## config.mk

```make
export PLATFORM = ihp-sg13g2
export DESIGN_NAME = seq_detect_param
export DESIGN_NICKNAME = d
export VERILOG_FILES = /design/src/rtl/seq_detect_pkg.sv /design/src/rtl/seq_match_cnt.sv /design/src/rtl/seq_detect_param.sv
export SDC_FILE = /design/constraint.sdc
export NUM_CORES = 1
export LEC_CHECK = 0
export ABC_AREA = 1
export BUFFER_PORTS_ARGS = -buffer_cell sg13g2_buf_2
export CAP_MARGIN = 20
export CORE_AREA = 18 18 81 84
export DETAILED_ROUTE_END_ITERATION = 10
export DIE_AREA = 0 0 99 102
export HOLD_SLACK_MARGIN = 0.02
export PLACE_DENSITY = 0.5
export SLEW_MARGIN = 10
export SYNTH_ARGS = -nofsm -noshare
export SYNTH_HDL_FRONTEND = slang
export SYNTH_SLANG_ARGS = --single-unit
```

## constraint.sdc

```tcl
create_clock -name clk -period 0.8 [get_ports clk]
set_input_delay 0 -clock clk [delete_from_list [all_inputs] [get_ports clk]]
set_output_delay 0 -clock clk [all_outputs]
set_load 0.005 [all_outputs]
```

## src/rtl/seq_detect_pkg.sv

```systemverilog
// seq_detect_pkg: shared FSM state type and sizing constants for seq_detect_param
package seq_detect_pkg;
  typedef enum logic {FILL, HUNT} state_t;
  localparam int LEN_MIN   = 2;
  localparam int LEN_MAX   = 16;
  localparam int CNT_W_DEF = 8;
endpackage

```

## src/rtl/seq_match_cnt.sv

```systemverilog
// seq_match_cnt: saturating event counter with synchronous clear that beats increment
module seq_match_cnt #(
  parameter int W = 8
) (
  input  logic         clk,
  input  logic         rst_n,
  input  logic         i_inc,
  input  logic         i_clr,
  output logic [W-1:0] o_cnt
);
  logic [W-1:0] r_cnt;
  // clear wins over increment; increment stops once all ones
  always_ff @(posedge clk or negedge rst_n) begin
    if (!rst_n) r_cnt <= '0;
    else if (i_clr) r_cnt <= '0;
    else if (i_inc && !(&r_cnt)) r_cnt <= r_cnt + W'(1);
  end
  assign o_cnt = r_cnt;
endmodule

```

## src/rtl/seq_detect_param.sv

```systemverilog
// seq_detect_param: serial pattern detector with loadable pattern; macro SEQ_DETECT_CNT_EN enables the match counter
module seq_detect_param
  import seq_detect_pkg::*;
#(
  parameter int             LEN     = 4,
  parameter logic [LEN-1:0] PATTERN = LEN'(4'b1001),
  parameter bit             OVERLAP = 1'b1,
  parameter int             CNT_W   = CNT_W_DEF
) (
  input  logic             clk,
  input  logic             rst_n,
  input  logic             inp,
  input  logic             in_valid,
  input  logic             cfg_load,
  input  logic [LEN-1:0]   cfg_pattern,
  input  logic             cnt_clr,
  output logic             match,
  output logic [CNT_W-1:0] match_cnt
);
  localparam int FW = $clog2(LEN + 1);
  if (LEN < LEN_MIN || LEN > LEN_MAX) begin : g_len_check
    $error("seq_detect_param: LEN=%0d outside %0d..%0d", LEN, LEN_MIN, LEN_MAX);
  end
  state_t         r_state, w_state_nxt;
  logic [LEN-1:0] r_pat, r_hist, w_pat_nxt, w_hist_nxt, w_hist_sh;
  logic [FW-1:0]  r_fill, w_fill_nxt, w_fill_inc;
  logic           r_match, w_hit;
  // next state: load beats sampling; a non-overlapping hit restarts the fill
  always_comb begin
    w_hist_sh   = {r_hist[LEN-2:0], inp};
    w_fill_inc  = (r_state == FILL) ? r_fill + FW'(1) : r_fill;
    w_hit       = in_valid && !cfg_load && (w_hist_sh == r_pat) && (w_fill_inc == FW'(LEN));
    w_state_nxt = r_state;
    w_pat_nxt   = r_pat;
    w_hist_nxt  = r_hist;
    w_fill_nxt  = r_fill;
    if (cfg_load) begin
      w_pat_nxt   = cfg_pattern;
      w_hist_nxt  = '0;
      w_fill_nxt  = '0;
      w_state_nxt = FILL;
    end else if (in_valid) begin
      w_hist_nxt  = w_hist_sh;
      w_fill_nxt  = (w_hit && !OVERLAP) ? '0 : w_fill_inc;
      w_state_nxt = (w_hit && !OVERLAP) ? FILL : ((w_fill_inc == FW'(LEN)) ? HUNT : FILL);
    end
  end
  // state register; reset restores the build-time pattern
  always_ff @(posedge clk or negedge rst_n) begin
    if (!rst_n) begin
      r_state <= FILL;
      r_pat   <= PATTERN;
      r_hist  <= '0;
      r_fill  <= '0;
      r_match <= 1'b0;
    end else begin
      r_state <= w_state_nxt;
      r_pat   <= w_pat_nxt;
      r_hist  <= w_hist_nxt;
      r_fill  <= w_fill_nxt;
      r_match <= w_hit;
    end
  end
  assign match = r_match;
`ifdef SEQ_DETECT_CNT_EN
  seq_match_cnt #(.W(CNT_W)) u_cnt (
    .clk   (clk),
    .rst_n (rst_n),
    .i_inc (w_hit),
    .i_clr (cnt_clr),
    .o_cnt (match_cnt)
  );
`else
  logic w_unused_clr;
  assign w_unused_clr = cnt_clr;
  assign match_cnt    = '0;
`endif
endmodule

```

==> flow_summary_export.csv, run 1 <==
group,metric,value,unit
sta,timing.final.hold_violations,0,
global_route,global_route.usage.total,0.0274,
cts,tritoncts,"done",
route,route.detailed.drc,0,
synth,synth_top_cells_by_area,"dfrbpq_1 (52%), nand2_1 (7.7%), buf_1 (5.1%)",
cts,worst_setup_hold_path_clk_slew,0.07,ns
route,detail_route.first_pass.iterations,4,
synth,yosysSeqAreaShare,0.520,
cells_and_area,num_antenna_cells,0,
sta,max_freq,1250,MHz
route,total_routed_wirelength,1.84,mm
critical_path,cp_cell_sequence,"inv_4, nand3_1, nand2_1, nand2_2, nor2b_2, inv_2, nor3_2",
place,dp_hpwl,1.42,mm
critical_path,crit_path_max_fanout,3,
cts,clock_path_buffers,2,
route,post_drt_wl_per_cell,19.8,um
synth,portion_of_synthesized_cell_area_occupied_by_the_leading_cell_type,0.520,
global_route,antenna_found_initial,0,
critical_path,r2r.worst_path.cells,7,
place,placement.setup.worst_slack,0.0383,ns
sta,max-slew-margin-rel,0.944,
die,fp.dieW,99,um
synth,postSynthAreaPerCell,15.5,sq um
die,design.die.area,10100,sq um
synth,postSynthCellCount,73,
cts,cts-buffers-inserted,3,
power,p_leak,0.171,uW
synth,main_combinational_cell_family_by_area_after_synthesis,"simple AND/OR/NAND/NOR gates",
sta,finalWorstPathRequiredPeriod,0.799,ns
sta,timing_max_transition_violations_final,0,
power,power.density,856,nW/um^2
sta,setup_violating_endpoint_count_in_the_final_report,0,
sta,setup_ws,0.00104,ns
die,placementRows,17,
synth,post_synth_num_cell_types,20,
die,starting_utilization_of_the_core_area,0.282,
job,drv_cap,0,
critical_path,timing.critical_path.slowest_cell_delay,0.22,ns
sta,whs,0.0717,ns
cts,ctsRootBufferMaster,"buf_2",
sta,max_slew.worst_pin.slew,0.140,ns
cells_and_area,postLayoutCellArea,1360,sq um
die,num_tap_cells,0,
cells_and_area,drive_gt1_frac,0.258,
critical_path,worstPathArrival,0.84,ns
synth,postSynth.topFlopCell,"dfrbpq_1",
global_route,global_route_congestion_overflow_total,0,
sta,post-route-period-util,0.999,
global_route,grt_pass1_vias,503,
die,io_pins,19,
cts,htree_num_levels,1,
synth,synth.ff_latch_count,12,
critical_path,critPathKind,"reg2reg",
place,placed_area,1210,sq um
route,drt.antenna.violating_nets,0,
critical_path,crit_required,0.84,ns
route,detailedRoute.firstIterationViolations,12,
synth,fraction_of_synthesized_cell_area_in_xor_and_xnor_cells,0.0642,
global_route,global_route_wire_length_before_repair,2.93,mm
sta,timing.clock.skew,0.000957,ns
critical_path,timing.critical_path.to_type,"register",
cts,clkLatencyLatePin,0.16,ns
synth,synth.area.mux_share,0.0321,
place,buffer_ports.inserted,9,
global_route,grt_max_degree,8,
outcome,result_of_the_run,"complete, no violations",
place,rd_place_congestion,0.470,
critical_path,worst_path_max_delay_cell,"dfrbpq_2",
synth,yosys_warnings,1,
cts,numClockSinks,12,
sta,max_fanout_violation_count,0,
cells_and_area,final_nets,105,
synth,syn_area,1130,sq um
critical_path,worst_setup_path_start_kind,"register",
synth,synth_compound_area_frac,0.0642,
power,irDropWorstVdd,4800,uV
route,routed_via_density,4.80,
sta,rsz_0062_raised_after_global_routing,"yes",
power,finalPower,1160,uW
route,vias,446,
synth,netlist.top_cell.by_area,"dfrbpq_1",
synth,basic_gate_share_of_the_synthesized_area_counting_and_or_nand_and_nor_cells,0.196,
die,fp.dieH,102,um
cells_and_area,areaGrowthSynthToFinish,20.4,%
die,core-area,4010,sq um
synth,post_synth_most_frequent_cells,"dfrbpq_1 (12), nand2_1 (12), inv_1 (9)",
min_path,worstHoldPathType,"in2async",
-- worst max-delay path: cells and delay by family, from the launching register on --
kind	cells	cell delay (ns)
AND/OR/NAND/NOR	5	0.38
flip-flops	1	0.22
buffers and inverters	2	0.07
-- layout make-up --
type	instances	area, sq um
tie cells	8	58.1
clock buffers	3	27.2
repair buffers	19	210
flip-flops and latches	12	591
multi-input cells	41	410
inverters	10	63.5
fillers	266	2650
-- path summary, 6_finish.rpt --
kind,start,endpoint,slack [ns]
setup / recovery,r_state$_DFFE_PN0P_,match$_DFF_PN0_,0.001
hold / removal,rst_n,r_pat[0]$_DFFE_PN1P_,0.07
setup reg to reg,r_state$_DFFE_PN0P_,match$_DFF_PN0_,0.001
hold reg to reg,r_hist[2]$_DFFE_PN0P_,r_hist[2]$_DFFE_PN0P_,0.31
max in group asynchronous,rst_n,r_pat[2]$_DFFE_PN0P_,0.55
min in group clk,cfg_load,r_fill[1]$_DFFE_PN0P_,0.08
-- timing repair --
action                     in CTS  in global routing
hold buffers                    5                  1
hold endpoints to repair        5                  1
setup buffers                   0                  2
resized for setup               0                  6
setup endpoints to repair       0                  6
-- metrics by stage --
step / TNS (ns) / util / instances
global route: -0.200 / 0.339 / 93
detailed placement: 0 / 0.301 / 82
CTS: 0 / 0.328 / 90
global placement: 0 / 0.301 / 82
floorplan: 0 / - / 80
finish: 0 / 0.339 / 93
-- cells in the final DEF, fill, tap and decap left out, drive strengths merged --
master       synthesis  layout
a21oi                2       2
buf                  9      16
dfrbpq              12      12
dlygate4sd3          0       6
inv                 10      10
mux2                 2       2
nand2               13      13
nand2b               1       1
nand3                3       3
nand4                1       1
nor2                 6       6
nor2b                1       1
nor3                 1       1
o21ai                6       6
tielo                1       8
xnor2                1       1
xor2                 4       4
-- routing by layer --
layer / vias up / global-route usage / wire (um)
Metal2: 184 / 0.0701 / 1110
Metal1: 260 / - / -
Metal5: - / 0 / 0
Metal4: 0 / 0 / 26
Metal3: 2 / 0.0424 / 711
-- sequential cells by signal (all words and copies together), names as in the netlist --
| signal | count |
|---|---|
| r_fill | 3 |
| r_pat | 4 |
| r_hist | 3 |
| r_state | 1 |
| match | 1 |
-- cell families (layout without fill, tap and decap cells) --
logic type                count (synthesis)  in the layout
DFF                                      12             12
xor gates and xnor gates                  5              5
other                                     1              8
buffers and inverters                    19             32
AOI/OAI and AO/OA                         8              8
muxes                                     2              2
and+or+nand+nor                          26             26
-- report_power, final --
group	internal [uW]	switching [uW]
logic	60.8	56.2
clock network	75.2	120
registers	837	15.4
(Power assumes the default switching activity.)
==> run 2, diff against run 1 <==
--- a/config.mk
+++ b/config.mk
@@ -12,7 +12,8 @@
 export DETAILED_ROUTE_END_ITERATION = 10
 export DIE_AREA = 0 0 99 102
 export HOLD_SLACK_MARGIN = 0.02
-export PLACE_DENSITY = 0.5
+export PLACE_DENSITY = 0.48
+export RECOVER_POWER = 50
 export SLEW_MARGIN = 10
 export SYNTH_ARGS = -nofsm -noshare
 export SYNTH_HDL_FRONTEND = slang
==> constraint.sdc (replaced) <==
create_clock -name clk -period 0.9 [get_ports clk]
set_input_delay 0 -clock clk [delete_from_list [all_inputs] [get_ports clk]]
set_output_delay 0 -clock clk [all_outputs]
set_load 0.005 [all_outputs]
==> run 2 against run 1 <==
  * Wire length is 4.7% lower
  * Combinational power is 14% lower
  * Utilization is 0.45 points lower
  * Sequential cell count stayed put
  * Clock power is 10% lower
==> flow_summary_export.csv, run 2 (synthesis results as in run 1) <==
group,metric,value,unit
outcome,result_of_the_run,"complete, no violations",
critical_path,crit-reg2reg-capture,"r_state$_DFFE_PN0P_",
global_route,global_route_congestion_overflow_total,0,
cts,worst_setup_hold_path_clk_slew,0.07,ns
critical_path,cp_cell_sequence,"nand3_1, nand2_1, nand2_2, inv_1, nand3_1, nand2_1",
min_path,min-delay-start,"cfg_load",
die,core-area,4010,sq um
cts,htree_num_levels,1,
critical_path,timing.critical_path.to_type,"register",
critical_path,worstPathArrival,0.83,ns
place,rd_place_congestion,0.473,
sta,max_freq,1290,MHz
cells_and_area,largest_register_ff_count,4,
power,finalPower,1030,uW
place,buffer_ports.inserted,9,
place,dp_hpwl,1.40,mm
die,io_pins,19,
power,irDropWorstVdd,2570,uV
die,num_tap_cells,0,
route,routed-wl-metal3,805,um
min_path,hold_end,"r_hist[0]$_DFFE_PN0P_",
route,detail_route.first_pass.iterations,4,
power,power.density,768,nW/um^2
sta,timing_max_transition_violations_final,0,
critical_path,crit_required,0.96,ns
power,clkPwrFrac,0.170,
cts,tritoncts,"done",
cells_and_area,area_taken_by_multi_input_logic_gates,403,sq um
cells_and_area,num_antenna_cells,0,
route,total_routed_wirelength,1.76,mm
sta,timing.clock.skew,0.00359,ns
global_route,grt_max_degree,9,
die,fp.dieW,99,um
die,design.die.area,10100,sq um
critical_path,register_to_register_setup_slack,0.12,ns
critical_path,r2r-start,"r_fill[0]$_DFFE_PN0P_",
cells_and_area,final_nets,104,
cells_and_area,reg_top3,"r_pat: 4 flops, r_fill: 3 flops, r_hist: 3 flops",
cts,cts-buffers-inserted,3,
min_path,min_path_cells,4,
critical_path,critPathKind,"reg2reg",
sta,max_slew.worst_pin.slew,0.235,ns
route,metal2Wirelength,946,um
route,post_drt_wl_per_cell,19.1,um
cts,clkLatencyLatePin,0.17,ns
sta,post-route-period-util,0.864,
route,route.detailed.drc,0,
critical_path,r2r.worst_path.cells,6,
critical_path,worst_path_max_delay_cell,"dfrbpq_1",
route,drt.antenna.violating_nets,0,
power,internal_power,862,uW
cts,numClockSinks,12,
die,placementRows,17,
sta,rsz_0062_raised_after_global_routing,"no",
min_path,worstHoldPathType,"in2reg",
sta,max_fanout_violation_count,0,
critical_path,worst_setup_path_start_kind,"register",
cells_and_area,drive_gt1_frac,0.163,
sta,finalWorstPathRequiredPeriod,0.778,ns
power,pwr-share-comb,0.098,
cells_and_area,register_containing_the_most_flip_flops_in_the_final_layout,"r_pat",
critical_path,crit_path_max_fanout,5,
cells_and_area,commonest_non_fill_non_tap_cells_in_the_layout,"nand2_1 (12), dfrbpq_1 (12), buf_2 (10), inv_1 (9), tielo (8)",
route,wl_metal4,5,um
global_route,antenna_found_initial,0,
cells_and_area,regArea,588,sq um
job,drv_cap,0,
global_route,grt_pass1_vias,494,
sta,setup_violating_endpoint_count_in_the_final_report,0,
die,fp.dieH,102,um
cts,clock_path_buffers,2,
route,routed_via_density,4.87,
cells_and_area,filler_cells_inserted,271,
critical_path,timing.critical_path.slowest_cell_delay,0.24,ns
sta,timing.final.hold_violations,0,
cells_and_area,areaGrowthSynthToFinish,18.8,%
sta,totalNegativeSetupSlack,0,ns
power,power.sequential.fraction,0.733,
cts,ctsRootBufferMaster,"buf_2",
route,detailedRoute.firstIterationViolations,11,
die,starting_utilization_of_the_core_area,0.282,
power,power.switching_fraction,0.164,
route,vias,448,
power,p_leak,0.171,uW
power,p_sw,169,uW
global_route,global_route.usage.total,0.0277,
global_route,global_route_wire_length_before_repair,2.87,mm
sta,max-slew-margin-rel,0.906,
[run 2: layout make-up]
| class | instances | area share |
|---|---|---|
| multi-input cells | 41 | 0.300 |
| clock buffers | 3 | 0.0203 |
| flip-flops and latches | 12 | 0.438 |
| repair buffers | 18 | 0.154 |
| tie cells | 8 | 0.0432 |
| inverters | 10 | 0.0446 |
[run 2: power by group through the flow]
stage          Clock [uW]  Combinational (uW)  Sequential (uW)
5_1_grt               207                 114              755
4_1_cts               185                99.0              755
2_1_floorplan           0                60.7              767
3_3_place_gp            0                82.0              769
6_report              175                 101              755
3_5_place_dp            0                82.6              769
[run 2: worst max path at each step]
stage | from | end | slack, ns | depth (start not counted)
after floorplan | r_fill[0]$_DFFE_PN0P_ | r_state$_DFFE_PN0P_ | 0.21 | 6
after global placement | r_fill[0]$_DFFE_PN0P_ | r_state$_DFFE_PN0P_ | 0.14 | 6
after detailed placement | r_fill[0]$_DFFE_PN0P_ | r_state$_DFFE_PN0P_ | 0.14 | 6
after CTS | r_fill[0]$_DFFE_PN0P_ | r_state$_DFFE_PN0P_ | 0.12 | 6
after global routing | r_fill[0]$_DFFE_PN0P_ | r_fill[2]$_DFFE_PN0P_ | 0.03 | 6
final | r_fill[0]$_DFFE_PN0P_ | r_state$_DFFE_PN0P_ | 0.12 | 6
[run 2: critical path: cells and delay by family (launching register included)]
| family | cells | cell delay (ns) |
|---|---|---|
| AND/OR/NAND/NOR | 5 | 0.39 |
| flip-flops | 1 | 0.24 |
| buffers and inverters | 1 | 0.04 |
[run 2: per-stage QoR]
step	setup WS, ns	util	cells	cell area, sq um	hold WS, ns
2_1_floorplan	0.208	-	80	1180	0.0722
3_3_place_gp	0.142	0.301	82	1210	0.133
3_5_place_dp	0.145	0.301	82	1210	0.135
4_1_cts	0.115	0.332	91	1330	0.0269
5_1_grt	0.0324	0.335	92	1340	0.0748
6_report	0.122	0.335	92	1340	0.0681
[run 2: timing repair]
item	in CTS	in global routing
hold buffers	6	1
gates resized for setup	0	0
endpoints found under the hold margin	7	4
setup buffers	0	0
[run 2: routing by layer]
| layer | global-route usage | share of wire |
|---|---|---|
| Metal2 | 0.0663 | 0.54 |
| Metal3 | 0.0465 | 0.46 |
| Metal5 | 0 | 0 |
| Metal4 | 0 | 0.0028 |
==> run 3, diff against run 2 <==
--- a/config.mk
+++ b/config.mk
@@ -5,14 +5,14 @@
 export SDC_FILE = /design/constraint.sdc
 export NUM_CORES = 1
 export LEC_CHECK = 0
-export ABC_AREA = 1
+export ABC_AREA = 0
 export BUFFER_PORTS_ARGS = -buffer_cell sg13g2_buf_2
 export CAP_MARGIN = 20
 export CORE_AREA = 18 18 81 84
 export DETAILED_ROUTE_END_ITERATION = 10
 export DIE_AREA = 0 0 99 102
 export HOLD_SLACK_MARGIN = 0.02
-export PLACE_DENSITY = 0.48
+export PLACE_DENSITY = 0.47
 export RECOVER_POWER = 50
 export SLEW_MARGIN = 10
 export SYNTH_ARGS = -nofsm -noshare
==> run 3 against run 2 <==
  * Critical path depth is 1 lower
  * Worst hold slack worse by 0.0068 ns
  * Count of clock-buffer cells in the layout stayed put
  * Non-clock buffer count unchanged
  * Fmax is 9.6% higher
  * Worst setup slack gained 0.068 ns
  * Highest routed layer unchanged
==> flow_summary_export.csv, run 3 <==
group,metric,value,unit
cts,clock_path_buffers,2,
critical_path,crit_required,0.94,ns
die,fp.dieW,99,um
cells_and_area,instances_no_fill,82,
critical_path,crit_path_max_fanout,2,
route,detailedRoute.firstIterationViolations,24,
synth,syn_area,1080,sq um
cells_and_area,final_nets,94,
synth,yosysSeqAreaShare,0.546,
cts,cts_setup_buffers,0,
sta,max_fanout_violation_count,0,
synth,synth_top_cells_by_area,"dfrbpq_1 (55%), buf_1 (5.4%), a21oi_1 (5.1%)",
place,rd_place_congestion,0.509,
sta,setup_violating_endpoint_count_in_the_final_report,0,
critical_path,critPathKind,"in2reg",
power,irDropWorstVdd,6360,uV
die,design.die.area,10100,sq um
cts,tritoncts,"done",
die,num_tap_cells,0,
route,drt.antenna.violating_nets,0,
sta,timing_max_transition_violations_final,0,
route,routed_via_density,5.38,
place,dp_hpwl,1.38,mm
die,core-area,4010,sq um
global_route,grt_max_degree,9,
route,detail_route.first_pass.iterations,4,
outcome,result_of_the_run,"complete, no violations",
global_route,grt_pass1_vias,494,
power,power.density,800,nW/um^2
die,starting_utilization_of_the_core_area,0.268,
cts,worst_setup_hold_path_clk_slew,0.07,ns
synth,postSynthAreaPerCell,17.1,sq um
die,placementRows,17,
cells_and_area,drive_gt1_frac,0.134,
critical_path,worst_setup_path_start_kind,"input port",
cells_and_area,largest_register_ff_count,4,
min_path,worstHoldPathType,"in2reg",
sta,max-slew-margin-rel,0.909,
synth,yosys.cell_count.top_type,"dfrbpq_1",
synth,synth.ff_latch_count,12,
place,numPlacedInstances,73,
job,drv_cap,0,
synth,portion_of_synthesized_cell_area_occupied_by_the_leading_cell_type,0.546,
cells_and_area,areaGrowthSynthToFinish,19.6,%
cts,htree_num_levels,1,
sta,post-route-period-util,0.789,
sta,max_freq,1410,MHz
global_route,global_route_wire_length_before_repair,2.96,mm
cts,ctsRootBufferMaster,"buf_2",
die,io_pins,19,
synth,postSynthCellCount,63,
cells_and_area,register_containing_the_most_flip_flops_in_the_final_layout,"r_pat",
power,p_leak,0.174,uW
sta,totalNegativeSetupSlack,0,ns
sta,timing.clock.skew,0.00130,ns
die,fp.dieH,102,um
critical_path,worstPathArrival,0.75,ns
cells_and_area,final_core_util,0.321,
critical_path,r2r.worst_path.cells,3,
route,total_routed_wirelength,1.79,mm
cells_and_area,filler_cells_inserted,271,
critical_path,timing.critical_path.to_type,"register",
cells_and_area,layout_commonest_cell,"dfrbpq_1",
global_route,antenna_found_initial,0,
sta,max_slew.worst_pin.slew,0.228,ns
global_route,global_route_congestion_overflow_total,0,
route,route.detailed.drc,0,
global_route,global_route.usage.total,0.0274,
cells_and_area,reg_top3,"r_pat: 4 flops, r_fill: 3 flops, r_hist: 3 flops",
synth,post_synth_num_cell_types,19,
cts,numClockSinks,12,
sta,finalWorstPathRequiredPeriod,0.710,ns
min_path,min_path_cells,3,
cells_and_area,num_antenna_cells,0,
route,vias,441,
route,post_drt_wl_per_cell,21.8,um
synth,post_synth_most_frequent_cells,"dfrbpq_1 (12), buf_1 (8), nand2_1 (7)",
synth,netlist.top_cell.by_area,"dfrbpq_1",
sta,rsz_0062_raised_after_global_routing,"no",
sta,timing.final.hold_violations,0,
synth,yosys_warnings,1,
place,buffer_ports.inserted,9,
synth,postSynth.topFlopCell,"dfrbpq_1",
cts,cts-buffers-inserted,3,
cts,clkLatencyLatePin,0.16,ns
cells_and_area,commonest_non_fill_non_tap_cells_in_the_layout,"dfrbpq_1 (12), buf_2 (11), tielo (8), nand2_1 (7)",
run 3: logic make-up (layout without fill, tap and decap cells):
logic type / Yosys count / count (layout) / synth area share
xor gates and xnor gates: 6 / 6 / 0.0809
and+or+nand+nor: 23 / 23 / 0.187
DFF: 12 / 12 / 0.546
muxes: 2 / 2 / 0.0337
other: 1 / 8 / 0.00675
buffers and inverters: 10 / 22 / 0.0675
AOI/OAI and AO/OA: 9 / 9 / 0.0775
run 3: repair_timing:
action,CTS,global route
endpoints found under the setup margin,0,0
gates resized for setup,0,0
hold buffers,5,1
endpoints found under the hold margin,5,1
run 3: final timing paths:
check / end / slack, ns / from
min reg2reg: r_hist[2]$_DFFE_PN0P_ / 0.32 / r_hist[2]$_DFFE_PN0P_
min in group asynchronous: r_fill[0]$_DFFE_PN0P_ / 0.19 / rst_n
min: r_hist[0]$_DFFE_PN0P_ / 0.06 / in_valid
max: match$_DFF_PN0_ / 0.19 / inp
max reg2reg: match$_DFF_PN0_ / 0.20 / r_state$_DFFE_PN0P_
max in group asynchronous: r_pat[1]$_DFFE_PN0P_ / 0.50 / rst_n
run 3: critical path, cell delays in order:
cell and delay, ns:
dlygate4sd3_1 0.34, buf_2 0.08, xor2_1 0.11, nand4_1 0.13
nor3_1 0.09
run 3: area by class of cell:
cell class	count	area (sq um)	share of cell area
Timing Repair Buffer	18	200	0.155
Sequential cell	12	588	0.457
Clock buffer	3	27.2	0.0212
Multi-Input combinational cell	40	408	0.317
Inverter	1	5.44	0.00423
Tie cell	8	58.1	0.0451
run 3: per-stage QoR:
step / power, uW / hold slack [ns] / setup WS [ns] / cell area (sq um)
final: 1030 / 0.0613 / 0.190 / 1290
after global routing: 1070 / 0.0739 / 0.103 / 1290
after CTS: 1040 / 0.0254 / 0.178 / 1270
after detailed placement: 856 / 0.136 / 0.222 / 1160
after global placement: 854 / 0.133 / 0.222 / 1160
after floorplan: 828 / 0.0722 / 0.287 / 1130
run 3: report_power, final:
group / internal (uW) / total, uW / switching (uW)
Combinational: 54.8 / 98.0 / 43.2
Sequential: 745 / 761 / 15.8
Clock: 66.7 / 170 / 103
run 3: per-layer routing:
layer	wire, um	vias to the layer above	track usage	part of all wire
Metal2	809	197	0.0564	0.45
Metal3	970	4	0.0531	0.54
Metal5	0	-	0	0
Metal1	-	240	-	-
Metal4	6	0	0	0.0034
